File: src/rtl/intr_arbiter_ctrl.sv
// intr_arbiter_ctrl: masks and arbitrates sticky level interrupts, presents a
// registered irq/id pair to the CPU, pulses a one-hot clear to the serviced
// source on ack, then waits for that source line to drop before re-arming.
// Optional build macro: INTR_RR_PRIO_EN selects round-robin arbitration
// (default build: fixed priority, index 0 highest).
module intr_arbiter_ctrl #(
    parameter  int NUM_SRC      = 4,
    parameter  int CLR_WAIT_MAX = 15,
    localparam int ID_W         = $clog2(NUM_SRC)
) (
    input  logic               clk,
    input  logic               rst_n,
    input  logic [NUM_SRC-1:0] src_intr_i,
    input  logic [NUM_SRC-1:0] src_mask_i,
    output logic               irq_o,
    output logic [ID_W-1:0]    irq_id_o,
    input  logic               irq_ack_i,
    output logic [NUM_SRC-1:0] src_clr_o,
    output logic               clr_err_o,
    input  logic               clr_err_clr_i,
    output logic               busy_o
);

    typedef enum logic [1:0] {
        IDLE      = 2'd0,
        ASSERT    = 2'd1,
        WAIT_DROP = 2'd2
    } state_e;

    state_e             state_q, state_d;
    logic               irq_q, irq_d;
    logic [ID_W-1:0]    id_q, id_d;
    logic [NUM_SRC-1:0] clr_q, clr_d;
    logic               err_q, err_d;
    logic               busy_q, busy_d;
    logic [7:0]         cnt_q, cnt_d;
    logic [7:0]         cnt_inc;
    logic               err_set;
    logic [NUM_SRC-1:0] req;
    logic               found;
    logic [ID_W-1:0]    win_id;
`ifdef INTR_RR_PRIO_EN
    logic [ID_W-1:0]    last_q, last_d;
`endif

    // Winner selection over the unmasked requests.
    always_comb begin
        req    = src_intr_i & ~src_mask_i;
        found  = 1'b0;
        win_id = '0;
`ifdef INTR_RR_PRIO_EN
        for (int unsigned i = 0; i < NUM_SRC; i++) begin
            int unsigned idx;
            idx = (int'(last_q) + 1 + i) % NUM_SRC;
            if (!found && req[idx]) begin
                found  = 1'b1;
                win_id = ID_W'(idx);
            end
        end
`else
        for (int unsigned i = 0; i < NUM_SRC; i++) begin
            if (!found && req[i]) begin
                found  = 1'b1;
                win_id = ID_W'(i);
            end
        end
`endif
    end

    // Next-state and registered-output computation for the service FSM.
    always_comb begin
        state_d = state_q;
        irq_d   = irq_q;
        id_d    = id_q;
        clr_d   = '0;
        busy_d  = busy_q;
        cnt_d   = cnt_q;
        err_set = 1'b0;
        cnt_inc = (cnt_q == 8'hFF) ? cnt_q : cnt_q + 8'd1;
`ifdef INTR_RR_PRIO_EN
        last_d  = last_q;
`endif
        case (state_q)
            IDLE: begin
                if (found) begin
                    irq_d   = 1'b1;
                    id_d    = win_id;
                    busy_d  = 1'b1;
                    state_d = ASSERT;
`ifdef INTR_RR_PRIO_EN
                    last_d  = win_id;
`endif
                end
            end
            ASSERT: begin
                if (irq_ack_i) begin
                    irq_d       = 1'b0;
                    clr_d[id_q] = 1'b1;
                    cnt_d       = '0;
                    state_d     = WAIT_DROP;
                end
            end
            WAIT_DROP: begin
                if (!src_intr_i[id_q]) begin
                    busy_d  = 1'b0;
                    state_d = IDLE;
                end else begin
                    cnt_d = cnt_inc;
                    if (cnt_inc == 8'(CLR_WAIT_MAX)) begin
                        err_set = 1'b1;
                        busy_d  = 1'b0;
                        state_d = IDLE;
                    end
                end
            end
            default: begin
                busy_d  = 1'b0;
                state_d = IDLE;
            end
        endcase
        // A new failure outranks a software clear in the same cycle.
        if (err_set) begin
            err_d = 1'b1;
        end else if (clr_err_clr_i) begin
            err_d = 1'b0;
        end else begin
            err_d = err_q;
        end
    end

    // State and output registers with synchronous active-low reset.
    always_ff @(posedge clk) begin
        if (!rst_n) begin
            state_q <= IDLE;
            irq_q   <= 1'b0;
            id_q    <= '0;
            clr_q   <= '0;
            err_q   <= 1'b0;
            busy_q  <= 1'b0;
            cnt_q   <= '0;
`ifdef INTR_RR_PRIO_EN
            last_q  <= ID_W'(NUM_SRC - 1);
`endif
        end else begin
            state_q <= state_d;
            irq_q   <= irq_d;
            id_q    <= id_d;
            clr_q   <= clr_d;
            err_q   <= err_d;
            busy_q  <= busy_d;
            cnt_q   <= cnt_d;
`ifdef INTR_RR_PRIO_EN
            last_q  <= last_d;
`endif
        end
    end

    assign irq_o     = irq_q;
    assign irq_id_o  = id_q;
    assign src_clr_o = clr_q;
    assign clr_err_o = err_q;
    assign busy_o    = busy_q;

endmodule

File: config.mk
export PLATFORM = ihp-sg13g2
export DESIGN_NAME = intr_arbiter_ctrl
export DESIGN_NICKNAME = d
export VERILOG_FILES = /design/src/rtl/intr_arbiter_ctrl.sv
export SDC_FILE = /design/constraint.sdc
export NUM_CORES = 1
export LEC_CHECK = 0
export BUFFER_PORTS_ARGS = -buffer_cell sg13g2_buf_1
export CAP_MARGIN = 5
export CORE_AREA = 35 35 98 101
export CTS_CLUSTER_DIAMETER = 30
export DETAILED_ROUTE_END_ITERATION = 10
export DIE_AREA = 0 0 133 136
export GPL_ROUTABILITY_DRIVEN = 0
export GPL_TIMING_DRIVEN = 0
export PLACE_DENSITY = 0.74
export SYNTH_ARGS = -nofsm -noshare
export SYNTH_HDL_FRONTEND = slang
export SYNTH_SLANG_ARGS = --single-unit
File: constraint.sdc
create_clock -name clk -period 1.95 [get_ports clk]
set_input_delay 0 -clock clk [delete_from_list [all_inputs] [get_ports clk]]
set_output_delay 0 -clock clk [all_outputs]
set_load 0.05 [all_outputs]
# Word-level counts from Yosys, hierarchy flattened
# Cells that the tools add are included.
# word_totals
reg_bits	19
output_inout_bits	9
# classes
n_addsub	1
n_lt_le_gt_ge	2
eq_ne	8
mux	31
n_bitwise	3
reduce_logical	17
# ops
cell	count
8-bit two-way mux	3
1-bit two-way mux	16
8-bit case mux with 2 select lines	1
3-bit AND reduction	5
2-bit two-way mux	6
8-bit by 1-bit adder with 8-bit output, second input constant	1
8-bit by 4-bit == test with 1-bit output, second input constant	1
8-bit == test, second input constant	1
2-bit inequality test, second input constant	3
2-bit case mux with 3 select lines	1
2-bit nonzero test	3
4-bit bitwise AND	1
1-bit logical AND	4
4-bit NOT	1
1-bit logical NOT	3
2-bit by 3-bit less-than comparator with 1-bit output, second input constant	1
3-bit inequality test, second input constant	1
1-bit case mux with 3 select lines	1
1-bit binary-select mux with 2-bit select	1
1-bit demux with 2-bit select	1
2-bit by 1-bit == test with 1-bit output, second input constant	1
2-bit == test, second input constant	1
2-bit by 1-bit greater-or-equal comparator with 1-bit output, second input constant	1
2-bit logical NOT	1
3 further kinds	3

# Depth between registers and ports, before layout
# Gate-level depths: netlist (run 1).
# logic_depth
word_depth	14
ltp_mapped	5
mapped_depth_nobuf	4

# Worst setup path before layout (run 1)
# No wires, ideal clock.
# synth_timing
path_kind	register -> register
startpoint	register id_q[1], in the netlist irq_id_o[1]
endpoint	register busy_q, in the netlist busy_o
setup_ps	138
t_arrival_ps	987
setup_slack_ps	824
stages_incl_launch_ff	6
synth_period_minus_slack_ps	1126
path_cell_list	dfrbpq_1 > mux4_1 > and2_1 > buf_2 > nand2b_1 > a221oi_1
# synth_via
elab_chain_cells	4
# synth_lines
item	line_no	source
start, declared	32	logic [ID_W-1:0] id_q, id_d;
start signal, assigned	147	id_q <= id_d;
1-bit binary-select mux with 2-bit select (*)	104	if (!src_intr_i[id_q]) begin
1-bit two-way mux (not written as such) (*)	104	
3-bit inequality test (no source line) or 1-bit two-way mux (tied branches)	-	
3-bit AND reduction (no source line) or 1-bit case mux with 3 select lines (tied branches)	-	
end signal, assigned	150	busy_q <= busy_d;
end, declared	35	logic busy_q, busy_d;
# Every way passes the cells marked *; elsewhere a longest branch is shown, timed or not. The select of a mux whose other input is x is not followed.
# A chain may end at the register's enable or synchronous reset.

# Final worst setup path (run 1)
# layout_timing
startpoint	register cnt_q[0]
endpoint	register cnt_q[6]
# layout_via
elab_chain_cells	4
# layout_lines
item	line_no	source
start, declared	36	logic [7:0] cnt_q, cnt_d;
start signal, assigned	151	cnt_q <= cnt_d;
8-bit by 1-bit adder with 8-bit output or 8-bit == test (tied branches)	79	cnt_inc = (cnt_q == 8'hFF) ? cnt_q : cnt_q + 8'd1;
8-bit two-way mux (*)	79	
8-bit two-way mux (*)	104	
8-bit case mux with 2 select lines (*)	83	case (state_q)
# Marked as above.

==> flow_metrics.py, run 1 <==
metrics = {
    "synthesis": {
        "muxShareOfSynthArea_pct": 2.08,
        "synth_compound_area_share_pct": 14.5,
        "synth.top_cells.by_area": "dfrbpq_1 51%, a21oi_1 6.4%, nand3_1 4.4%",
        "ys_seq_elements": 19,
        "synth_cell_types": 25,
        "ys_seq_area_share_pct": 50.7,
        "synth_top_cell_by_area": "dfrbpq_1",
        "synth.cell_area_um2": 1840,
        "netlist_instances": 114,
        "syn_avg_cell_area_um2": 16.1,
        "synth_xor_area_share_pct": 0,
        "yosys.area_share.simple_pct": 27.4,
        "synth_top_area_share_pct": 50.7,
        "synth_comb_area_leader": "simple AND/OR/NAND/NOR gates",
        "synth_warnings": 1,
    },
    "power": {
        "switching_power_mw": 0.138,
        "p_comb_share_pct": 9.9,
        "p_int_mw": 0.619,
        "worst_ir_drop_vdd_mv": 2.82,
        "fin_total_pwr_mw": 0.758,
        "p_seq_share_pct": 72.4,
        "power.share.switching_pct": 18.3,
        "power_leakage_nw": 106,
        "cellPowerDensity_nw_per_um2": 343,
        "p_clk_share_pct": 17.6,
    },
    "clock_network": {
        "clock-root-buffer": "buf_2",
        "insertion_delay_ns": 0.19,
        "cts_tree": "built",
        "path_clk_slew_ns": 0.05,
        "clock-sinks": 19,
        "h-tree-depth": 2,
        "cts_buffers": 5,
        "clock_path_buffers": 2,
        "post-cts-setup-buffers": 0,
    },
    "detailed_routing": {
        "drt_iter0_drc": 46,
        "detail-route-antenna-nets": 0,
        "routedWlPerCell_um": 22.1,
        "num_vias": 935,
        "totalWireLength_um": 3600,
        "dr.pass1.iters": 4,
        "via_per_inst": 5.74,
        "drc": 0,
    },
    "floorplanning": {
        "core_um2": 3800,
        "rows": 16,
        "die_y_um": 136,
        "num_tap_cells": 0,
        "start_util_pct": 48.3,
        "die_width_um": 133,
        "io_pins": 21,
        "die_area_um2": 18100,
    },
    "global_routing": {
        "grtUsagemetal2_pct": 7.76,
        "grt_pass1_wl_um": 5630,
        "grt_max_degree": 9,
        "metal4_usage_pct": 0,
        "grt_use_metal3_pct": 4.26,
        "antenna_found_initial": 0,
        "busiest_layer": "Metal2",
        "grt_overflow_total": 0,
        "grt_pass1_vias": 908,
        "grt_use_total_pct": 2.90,
    },
    "finish": {
        "mostFrequentLayoutCells": "26 x buf_1, 19 x dfrbpq_1, 19 x tiehi, 13 x a21oi_1, 11 x nand2_1",
        "design_area_um2": 2210,
        "area.growth.synth_to_final_pct": 20.3,
        "antenna_cells": 0,
        "fin_cells": 163,
        "drive_above_1_share_pct": 4.91,
        "nets": 176,
        "final_common_cell": "buf_1",
    },
    "worst_setup_path": {
        "endpoint_kind": "flip-flop",
        "path_delay_family": "simple AND/OR/NAND/NOR gates",
        "cp_slowest_cell": "nand4_1",
        "critPathArrivalTime_ns": 1.42,
        "critPathLaunchType": "flip-flop",
        "cp_data_required_time_ns": 2.00,
        "worstPathMaxFanout": 8,
        "critical_path_buf_inv_count": 2,
        "path_cells": "buf_8 > buf_1 > nand4_1 > nor2_2 > nand3_1 > a221oi_1",
        "crit_type": "flip-flop to flip-flop",
        "slowest_delay_ns": 0.35,
    },
    "placement": {
        "dp.cells": 156,
        "numPortBuffers": 20,
        "hpwl_um": 2900,
        "placed_area_um2": 2140,
    },
    "timing": {
        "worst_pin_slew_ns": 0.352,
        "period_minus_slack_ns": 1.37,
        "max_freq_mhz": 732,
        "drv_fanout": 0,
        "slew_violations": 0,
        "holdWs_ns": 0.0253,
        "rsz0062_at_grt": "no",
        "skew_ns": 0.00186,
        "finalSetupViolCount": 0,
        "hold_viol_final": 0,
        "slew_headroom_pct": 85.9,
        "final.period_utilization_pct": 70.1,
        "tns_ns": 0,
    },
    "min_path": {
        "worst_hold_path_type": "input pin to flip-flop",
    },
    "run_status": {
        "status": "finished clean",
    },
    "job": {
        "cap_viol_max_count": 0,
    },
}
==> cell usage after synthesis <==
master,n
a21o_1,1
a21oi_1,13
a221oi_1,3
a22oi_1,1
and2_1,4
and4_1,2
buf_1,2
buf_2,1
buf_8,1
dfrbpq_1,19
inv_1,8
mux4_1,1
nand2_1,11
nand2b_1,6
nand3_1,9
nand3b_1,2
nand4_1,5
nor2_1,4
nor2_2,1
nor2b_1,3
nor3_1,2
nor4_1,4
o21ai_1,9
or3_1,1
tiehi,1
==> worst register-to-register path, stage delays in order (launching register included) <==
cell and delay [ns]:
dfrbpq_1 0.20, buf_8 0.08, buf_1 0.15, nand4_1 0.35, nor2_2 0.18, nand3_1 0.11
a221oi_1 0.16
==> per-stage QoR <==
| stage | utilization [%] | setup WS [ns] |
|---|---|---|
| 2_1_floorplan | - | 0.824 |
| 3_3_place_gp | 55.5 | 0.839 |
| 3_5_place_dp | 56.3 | 0.629 |
| 4_1_cts | 58.1 | 0.597 |
| 5_1_grt | 58.1 | 0.512 |
| 6_report | 58.1 | 0.584 |
==> cell type report <==
| cell class | instances | area [um2] |
|---|---|---|
| Sequential cell | 19 | 931 |
| Timing Repair Buffer | 25 | 191 |
| Inverter | 8 | 43.5 |
| Multi-Input combinational cell | 82 | 807 |
| Fill cell | 216 | 1590 |
| Clock inverter | 1 | 5.44 |
| Buffer | 4 | 47.2 |
| Tie cell | 19 | 138 |
| Clock buffer | 5 | 45.4 |
==> final timing paths <==
check / from / to / slack [ns] / cells after the start
worst max-delay path: cnt_q[0]$_SDFFE_PN0P_ / cnt_q[6]$_SDFFE_PN0P_ / 0.58 / 6
worst min-delay path: clr_err_clr_i / clr_err_o$_SDFFE_PN0P_ / 0.03 / 4
worst max register to register: cnt_q[0]$_SDFFE_PN0P_ / cnt_q[6]$_SDFFE_PN0P_ / 0.58 / 6
worst min register to register: irq_o$_SDFFE_PN0P_ / irq_o$_SDFFE_PN0P_ / 0.31 / 2
==> cells by family after synthesis <==
group | Yosys count
flip-flops | 19
multiplexers | 1
AND/OR/NAND/NOR | 54
AO/OA/AOI/OAI | 27
buffers and inverters | 12
other | 1
==> state kept, by name, indices dropped and copies added (netlist names) <==
| signal | flops |
|---|---|
| busy_o | 1 |
| clr_err_o | 1 |
| cnt_q | 8 |
| irq_id_o | 2 |
| irq_o | 1 |
| src_clr_o | 4 |
| state_q | 2 |
==> routing by layer <==
metal,wire length [um],vias to the layer above
Metal5,19,-
Metal4,85,3
Metal3,1460,19
Metal2,2040,408
Metal1,-,505
==> power by group through the flow <==
stage / clock, mW / combinational (mW) / sequential [mW]
2_1_floorplan: 0 / 0.0365 / 0.572
3_3_place_gp: 0 / 0.0719 / 0.557
3_5_place_dp: 0 / 0.0742 / 0.557
4_1_cts: 0.141 / 0.0758 / 0.548
5_1_grt: 0.154 / 0.0841 / 0.549
6_report: 0.134 / 0.0753 / 0.549
==> timing repair <==
action,in CTS,in global routing
hold buffers,1,0
setup endpoints to repair,0,0
hold endpoints to repair,2,0
gates resized for setup,0,0
Note: power is estimated with default switching activity, not from simulation.
==> inputs of run 2 (changes only) <==
==> constraint.sdc (replaced) <==
create_clock -name clk -period 1.3 [get_ports clk]
set_input_delay 0 -clock clk [delete_from_list [all_inputs] [get_ports clk]]
set_output_delay 0 -clock clk [all_outputs]
set_load 0.05 [all_outputs]
==> run 2 against run 1 <==
Net effect:
- critical path depth did not move
- sequential share of layout area fell by 0.17 points
- non-clock buffer count rose by 1
- register-to-register slack got worse by 0.46 ns
- highest routed layer is now Metal4
==> flow_metrics.py, run 2 (same netlist as run 1, synthesis figures left out) <==
metrics = {
    "run_status": {
        "status": "finished clean",
    },
    "finish": {
        "antenna_cells": 0,
        "drive_above_1_share_pct": 5.49,
        "nets": 177,
        "fin_cells": 164,
        "mostFrequentLayoutCells": "26 x buf_1, 19 x dfrbpq_1, 19 x tiehi, 13 x a21oi_1, 11 x nand2_1",
        "design_area_um2": 2220,
        "final_common_cell": "buf_1",
        "area.growth.synth_to_final_pct": 20.8,
        "top_register": "cnt_q",
        "largest_reg_flops": 8,
    },
    "floorplanning": {
        "rows": 16,
        "io_pins": 21,
        "die_area_um2": 18100,
        "die_width_um": 133,
        "start_util_pct": 48.3,
        "num_tap_cells": 0,
        "core_um2": 3800,
        "die_y_um": 136,
    },
    "timing": {
        "tns_ns": 0,
        "hold_viol_final": 0,
        "slew_headroom_pct": 90.5,
        "finalSetupViolCount": 0,
        "slew_violations": 0,
        "max_freq_mhz": 851,
        "final.period_utilization_pct": 90.4,
        "holdWs_ns": 0.0244,
        "period_minus_slack_ns": 1.18,
        "worst_pin_slew_ns": 0.238,
        "drv_fanout": 0,
        "rsz0062_at_grt": "no",
        "skew_ns": 0.00192,
    },
    "worst_setup_path": {
        "ff2ff_setup_slack_ns": 0.12,
        "critPathLaunchType": "flip-flop",
        "slowest_delay_ns": 0.24,
        "crit_type": "flip-flop to flip-flop",
        "path_cells": "mux4_1 > and2_1 > buf_2 > buf_2 > nand2b_1 > a221oi_1",
        "critical_path_buf_inv_count": 2,
        "rr_startpoint": "irq_id_o[1]$_SDFFE_PN0P_",
        "r2r-end": "busy_o$_SDFFE_PN0P_",
        "critPathArrivalTime_ns": 1.23,
        "worstPathMaxFanout": 8,
        "crit_top_cell": "buf_2",
        "cp_slowest_cell": "dfrbpq_1",
        "rr_worst_depth": 6,
        "cp_data_required_time_ns": 1.36,
        "path_delay_family": "flip-flops",
        "endpoint_kind": "flip-flop",
    },
    "min_path": {
        "hold_depth": 4,
        "worst_hold_path_type": "input pin to flip-flop",
        "hp-start": "clr_err_clr_i",
        "holdPathEnd": "clr_err_o$_SDFFE_PN0P_",
    },
    "power": {
        "fin_total_pwr_mw": 1.14,
        "power_leakage_nw": 106,
        "cellPowerDensity_nw_per_um2": 513,
        "worst_ir_drop_vdd_mv": 4.23,
    },
    "placement": {
        "dp.cells": 156,
        "numPortBuffers": 20,
        "hpwl_um": 2900,
        "placed_area_um2": 2140,
    },
    "detailed_routing": {
        "dr.pass1.iters": 4,
        "detail-route-antenna-nets": 0,
        "drt_iter0_drc": 48,
        "routedWlPerCell_um": 22.2,
        "totalWireLength_um": 3640,
        "drc": 0,
        "num_vias": 945,
        "via_per_inst": 5.76,
    },
    "global_routing": {
        "grt_pass1_wl_um": 5670,
        "grt_use_total_pct": 2.92,
        "grt_pass1_vias": 909,
        "grt_max_degree": 9,
        "grt_overflow_total": 0,
        "antenna_found_initial": 0,
    },
    "clock_network": {
        "clock-sinks": 19,
        "clock-root-buffer": "buf_2",
        "cts_tree": "built",
        "h-tree-depth": 2,
        "cts_buffers": 5,
        "insertion_delay_ns": 0.19,
        "path_clk_slew_ns": 0.06,
        "clock_path_buffers": 2,
    },
    "job": {
        "cap_viol_max_count": 0,
    },
}
run 2: final cells by class:
type | instances | area [um2]
fillers | 215 | 1590
flip-flops and latches | 19 | 931
multi-input cells | 82 | 807
repair buffers | 26 | 200
tie cells | 19 | 138
plain buffers | 4 | 47.2
clock buffers | 5 | 45.4
inverters | 8 | 43.5
clock inverters | 1 | 5.44
run 2: report_power, final:
part           total [mW]  internal (mW)  switching, mW
registers           0.823          0.812         0.0113
logic               0.113         0.0384         0.0748
clock network       0.202         0.0786          0.123
total                1.14          0.929          0.209
run 2: worst max-delay path by stage:
stage,start,slack (ns),cells past startpoint,to
after global routing,irq_id_o[1]$_SDFFE_PN0P_,0.03,6,busy_o$_SDFFE_PN0P_
after detailed placement,cnt_q[0]$_SDFFE_PN0P_,-0.02,6,cnt_q[6]$_SDFFE_PN0P_
final,irq_id_o[1]$_SDFFE_PN0P_,0.12,6,busy_o$_SDFFE_PN0P_
after floorplan,irq_id_o[1]$_SDFFE_PN0P_,0.17,5,busy_o$_SDFFE_PN0P_
after global placement,cnt_q[1]$_SDFFE_PN0P_,0.19,4,cnt_q[6]$_SDFFE_PN0P_
after CTS,irq_id_o[1]$_SDFFE_PN0P_,0.05,6,busy_o$_SDFFE_PN0P_
run 2: timing repair:
action | in CTS | in global routing
hold endpoints to repair | 2 | 0
hold buffers | 1 | 0
pin swaps | 1 | 0
setup endpoints to repair | 2 | 2
gates resized for setup | 0 | 1
setup buffers | 1 | 0
run 2: through the flow:
step                      worst slack (ns)  utilization, %
after floorplan                      0.174               -
after global placement               0.189            55.5
after detailed placement           -0.0208            56.3
after CTS                           0.0526            58.3
after global routing                0.0312            58.3
final                                0.125            58.3
run 2: layer usage:
| metal | routed length, um | up-vias | part of all wire (%) | track usage [%] |
|---|---|---|---|---|
| Metal5 | 0 | - | 0 | 0 |
| Metal1 | - | 505 | - | - |
| Metal4 | 82 | 0 | 2.3 | 0 |
| Metal2 | 2040 | 420 | 56 | 7.83 |
| Metal3 | 1510 | 20 | 42 | 4.26 |
run 2: tightest hold or removal path, cell delays in order:
cell     delay (ns)
buf_1          0.05
inv_1          0.03
a22oi_1        0.08
nor2_1         0.04
==> inputs of run 3 (changes only) <==
--- a/config.mk
+++ b/config.mk
@@ -5,7 +5,7 @@
 export SDC_FILE = /design/constraint.sdc
 export NUM_CORES = 1
 export LEC_CHECK = 0
-export BUFFER_PORTS_ARGS = -buffer_cell sg13g2_buf_1
+export BUFFER_PORTS_ARGS = -buffer_cell sg13g2_buf_2
 export CAP_MARGIN = 5
 export CORE_AREA = 35 35 98 101
 export CTS_CLUSTER_DIAMETER = 30
@@ -14,6 +14,7 @@
 export GPL_ROUTABILITY_DRIVEN = 0
 export GPL_TIMING_DRIVEN = 0
 export PLACE_DENSITY = 0.74
+export SLEW_MARGIN = 10
 export SYNTH_ARGS = -nofsm -noshare
 export SYNTH_HDL_FRONTEND = slang
 export SYNTH_SLANG_ARGS = --single-unit
==> constraint.sdc (replaced) <==
create_clock -name clk -period 1.3 [get_ports clk]
set_input_delay 0.13 -clock clk [delete_from_list [all_inputs] [get_ports clk]]
set_output_delay 0.13 -clock clk [all_outputs]
set_load 0.05 [all_outputs]
==> run 3 against run 2 <==
Net effect:
- sequential power about the same
- combinational power up 4%
- cell area up 1.3%
- count of clock-buffer cells in the layout unchanged
- cell count unchanged
- critical path depth unchanged
- utilization up 0.76 points
- maximum frequency down 2.3%
- worst setup slack worse by 0.028 ns
- non-clock buffer count unchanged
- sequential share of layout area down 0.54 points
- clock skew up 0.0054 ns
- critical endpoint is now cnt_q[7]$_SDFFE_PN0P_
- largest power group unchanged
==> flow_metrics.py, run 3 (same netlist as run 1, synthesis figures left out) <==
metrics = {
    "power": {
        "power_leakage_nw": 104,
        "p_clk_share_pct": 17.5,
        "worst_ir_drop_vdd_mv": 4.40,
        "power.share.switching_pct": 18.1,
        "p_comb_share_pct": 10.3,
        "fin_total_pwr_mw": 1.14,
        "cellPowerDensity_nw_per_um2": 507,
        "p_seq_share_pct": 72.2,
        "switching_power_mw": 0.206,
        "p_int_mw": 0.934,
    },
    "floorplanning": {
        "rows": 16,
        "core_um2": 3800,
        "io_pins": 21,
        "start_util_pct": 48.3,
        "die_y_um": 136,
        "die_area_um2": 18100,
        "num_tap_cells": 0,
        "die_width_um": 133,
    },
    "timing": {
        "worst_pin_slew_ns": 0.247,
        "drv_fanout": 0,
        "rsz0062_at_grt": "no",
        "holdWs_ns": 0.130,
        "skew_ns": 0.00735,
        "hold_viol_final": 0,
        "period_minus_slack_ns": 1.20,
        "final.period_utilization_pct": 92.5,
        "slew_headroom_pct": 90.2,
        "max_freq_mhz": 831,
        "tns_ns": 0,
        "slew_violations": 0,
        "finalSetupViolCount": 0,
    },
    "placement": {
        "numPortBuffers": 20,
        "hpwl_um": 2890,
    },
    "finish": {
        "area.growth.synth_to_final_pct": 22.3,
        "top_register": "cnt_q",
        "final_core_util_pct": 59.1,
        "antenna_cells": 0,
        "final_common_cell": "buf_2",
        "drive_above_1_share_pct": 18.3,
        "num-fill-cells": 221,
        "nets": 177,
        "mostFrequentLayoutCells": "28 x buf_2, 19 x dfrbpq_1, 19 x tiehi, 13 x a21oi_1, 11 x nand2_1",
        "largest_reg_flops": 8,
    },
    "clock_network": {
        "insertion_delay_ns": 0.19,
        "clock_path_buffers": 2,
        "cts_tree": "built",
        "cts_buffers": 5,
        "clock-root-buffer": "buf_2",
        "h-tree-depth": 2,
        "clock-sinks": 19,
        "cts_hold_buffers": 0,
        "path_clk_slew_ns": 0.05,
    },
    "worst_setup_path": {
        "endpoint_kind": "flip-flop",
        "worstPathMaxFanout": 8,
        "crit_type": "flip-flop to flip-flop",
        "critPathArrivalTime_ns": 1.27,
        "critPathLaunchType": "flip-flop",
        "cp_data_required_time_ns": 1.37,
    },
    "global_routing": {
        "grt_max_degree": 9,
        "grt_overflow_total": 0,
        "antenna_found_initial": 0,
        "grt_use_total_pct": 2.84,
        "grt_pass1_wl_um": 5570,
        "grt_pass1_vias": 927,
    },
    "detailed_routing": {
        "wl_metal3_um": 1550,
        "routedWlPerCell_um": 21.9,
        "totalWireLength_um": 3600,
        "detail-route-antenna-nets": 0,
        "dr.pass1.iters": 4,
        "wl_metal2_um": 2010,
        "wl_metal4_um": 40,
        "num_vias": 910,
        "via_per_inst": 5.55,
        "route.top_layer_used": "Metal4",
        "drc": 0,
        "drt_iter0_drc": 21,
    },
    "min_path": {
        "worst_hold_path_type": "input pin to flip-flop",
    },
    "run_status": {
        "status": "finished clean",
    },
    "job": {
        "cap_viol_max_count": 0,
    },
}
[run 3: layout make-up]
class                           count  area, um2  share of cell area, %
Tie cell                           19        138                   6.14
Sequential cell                    19        931                   41.4
Clock buffer                        5       45.4                   2.02
Timing Repair Buffer               26        229                   10.2
Buffer                              4       47.2                   2.10
Inverter                            8       43.5                   1.94
Clock inverter                      1       5.44                  0.242
Multi-Input combinational cell     82        807                   35.9
[run 3: worst paths after layout]
check | from | to | slack, ns | depth (start not counted)
setup / recovery | irq_id_o[1]$_SDFFE_PN0P_ | cnt_q[7]$_SDFFE_PN0P_ | 0.1 | 6
hold / removal | rst_n | cnt_q[6]$_SDFFE_PN0P_ | 0.13 | 3
setup reg to reg | irq_id_o[1]$_SDFFE_PN0P_ | cnt_q[7]$_SDFFE_PN0P_ | 0.1 | 6
hold reg to reg | state_q[1]$_SDFFE_PN0P_ | state_q[0]$_SDFFE_PN0P_ | 0.31 | 1
[run 3: critical path: stages (launching register included)]
cell	delay (ns)
dfrbpq_1	0.23
mux4_1	0.24
and2_1	0.12
buf_2	0.10
buf_1	0.16
nand4_1	0.15
a21oi_1	0.09
[run 3: metrics by stage]
stage | cells | setup slack [ns] | area [um2]
2_1_floorplan | 132 | 0.174 | 1970
5_1_grt | 164 | 0.0152 | 2250
3_3_place_gp | 152 | 0.197 | 2150
6_report | 164 | 0.0971 | 2250
4_1_cts | 164 | 0.0896 | 2240
3_5_place_dp | 156 | 0.00151 | 2180
[run 3: per-layer routing]
metal | global-route usage, % | vias to the layer above
Metal5 | 0 | -
Metal4 | 0 | 0
Metal3 | 4.77 | 8
Metal2 | 6.82 | 395
Metal1 | - | 507
[run 3: power by group through the flow]
stage,Combinational (mW),Sequential (mW),Clock [mW]
floorplan,0.0548,0.858,0
detailed placement,0.118,0.836,0
global placement,0.114,0.835,0
global route,0.130,0.822,0.229
finish,0.118,0.823,0.199
CTS,0.119,0.823,0.206
[run 3: timing repair]
action | in CTS | in global routing
cloned | 0 | 0
setup buffers | 2 | 0
endpoints found under the hold margin | 0 | 0
gates resized for setup | 0 | 1
setup endpoints to repair | 1 | 2
pin swaps | 1 | 1
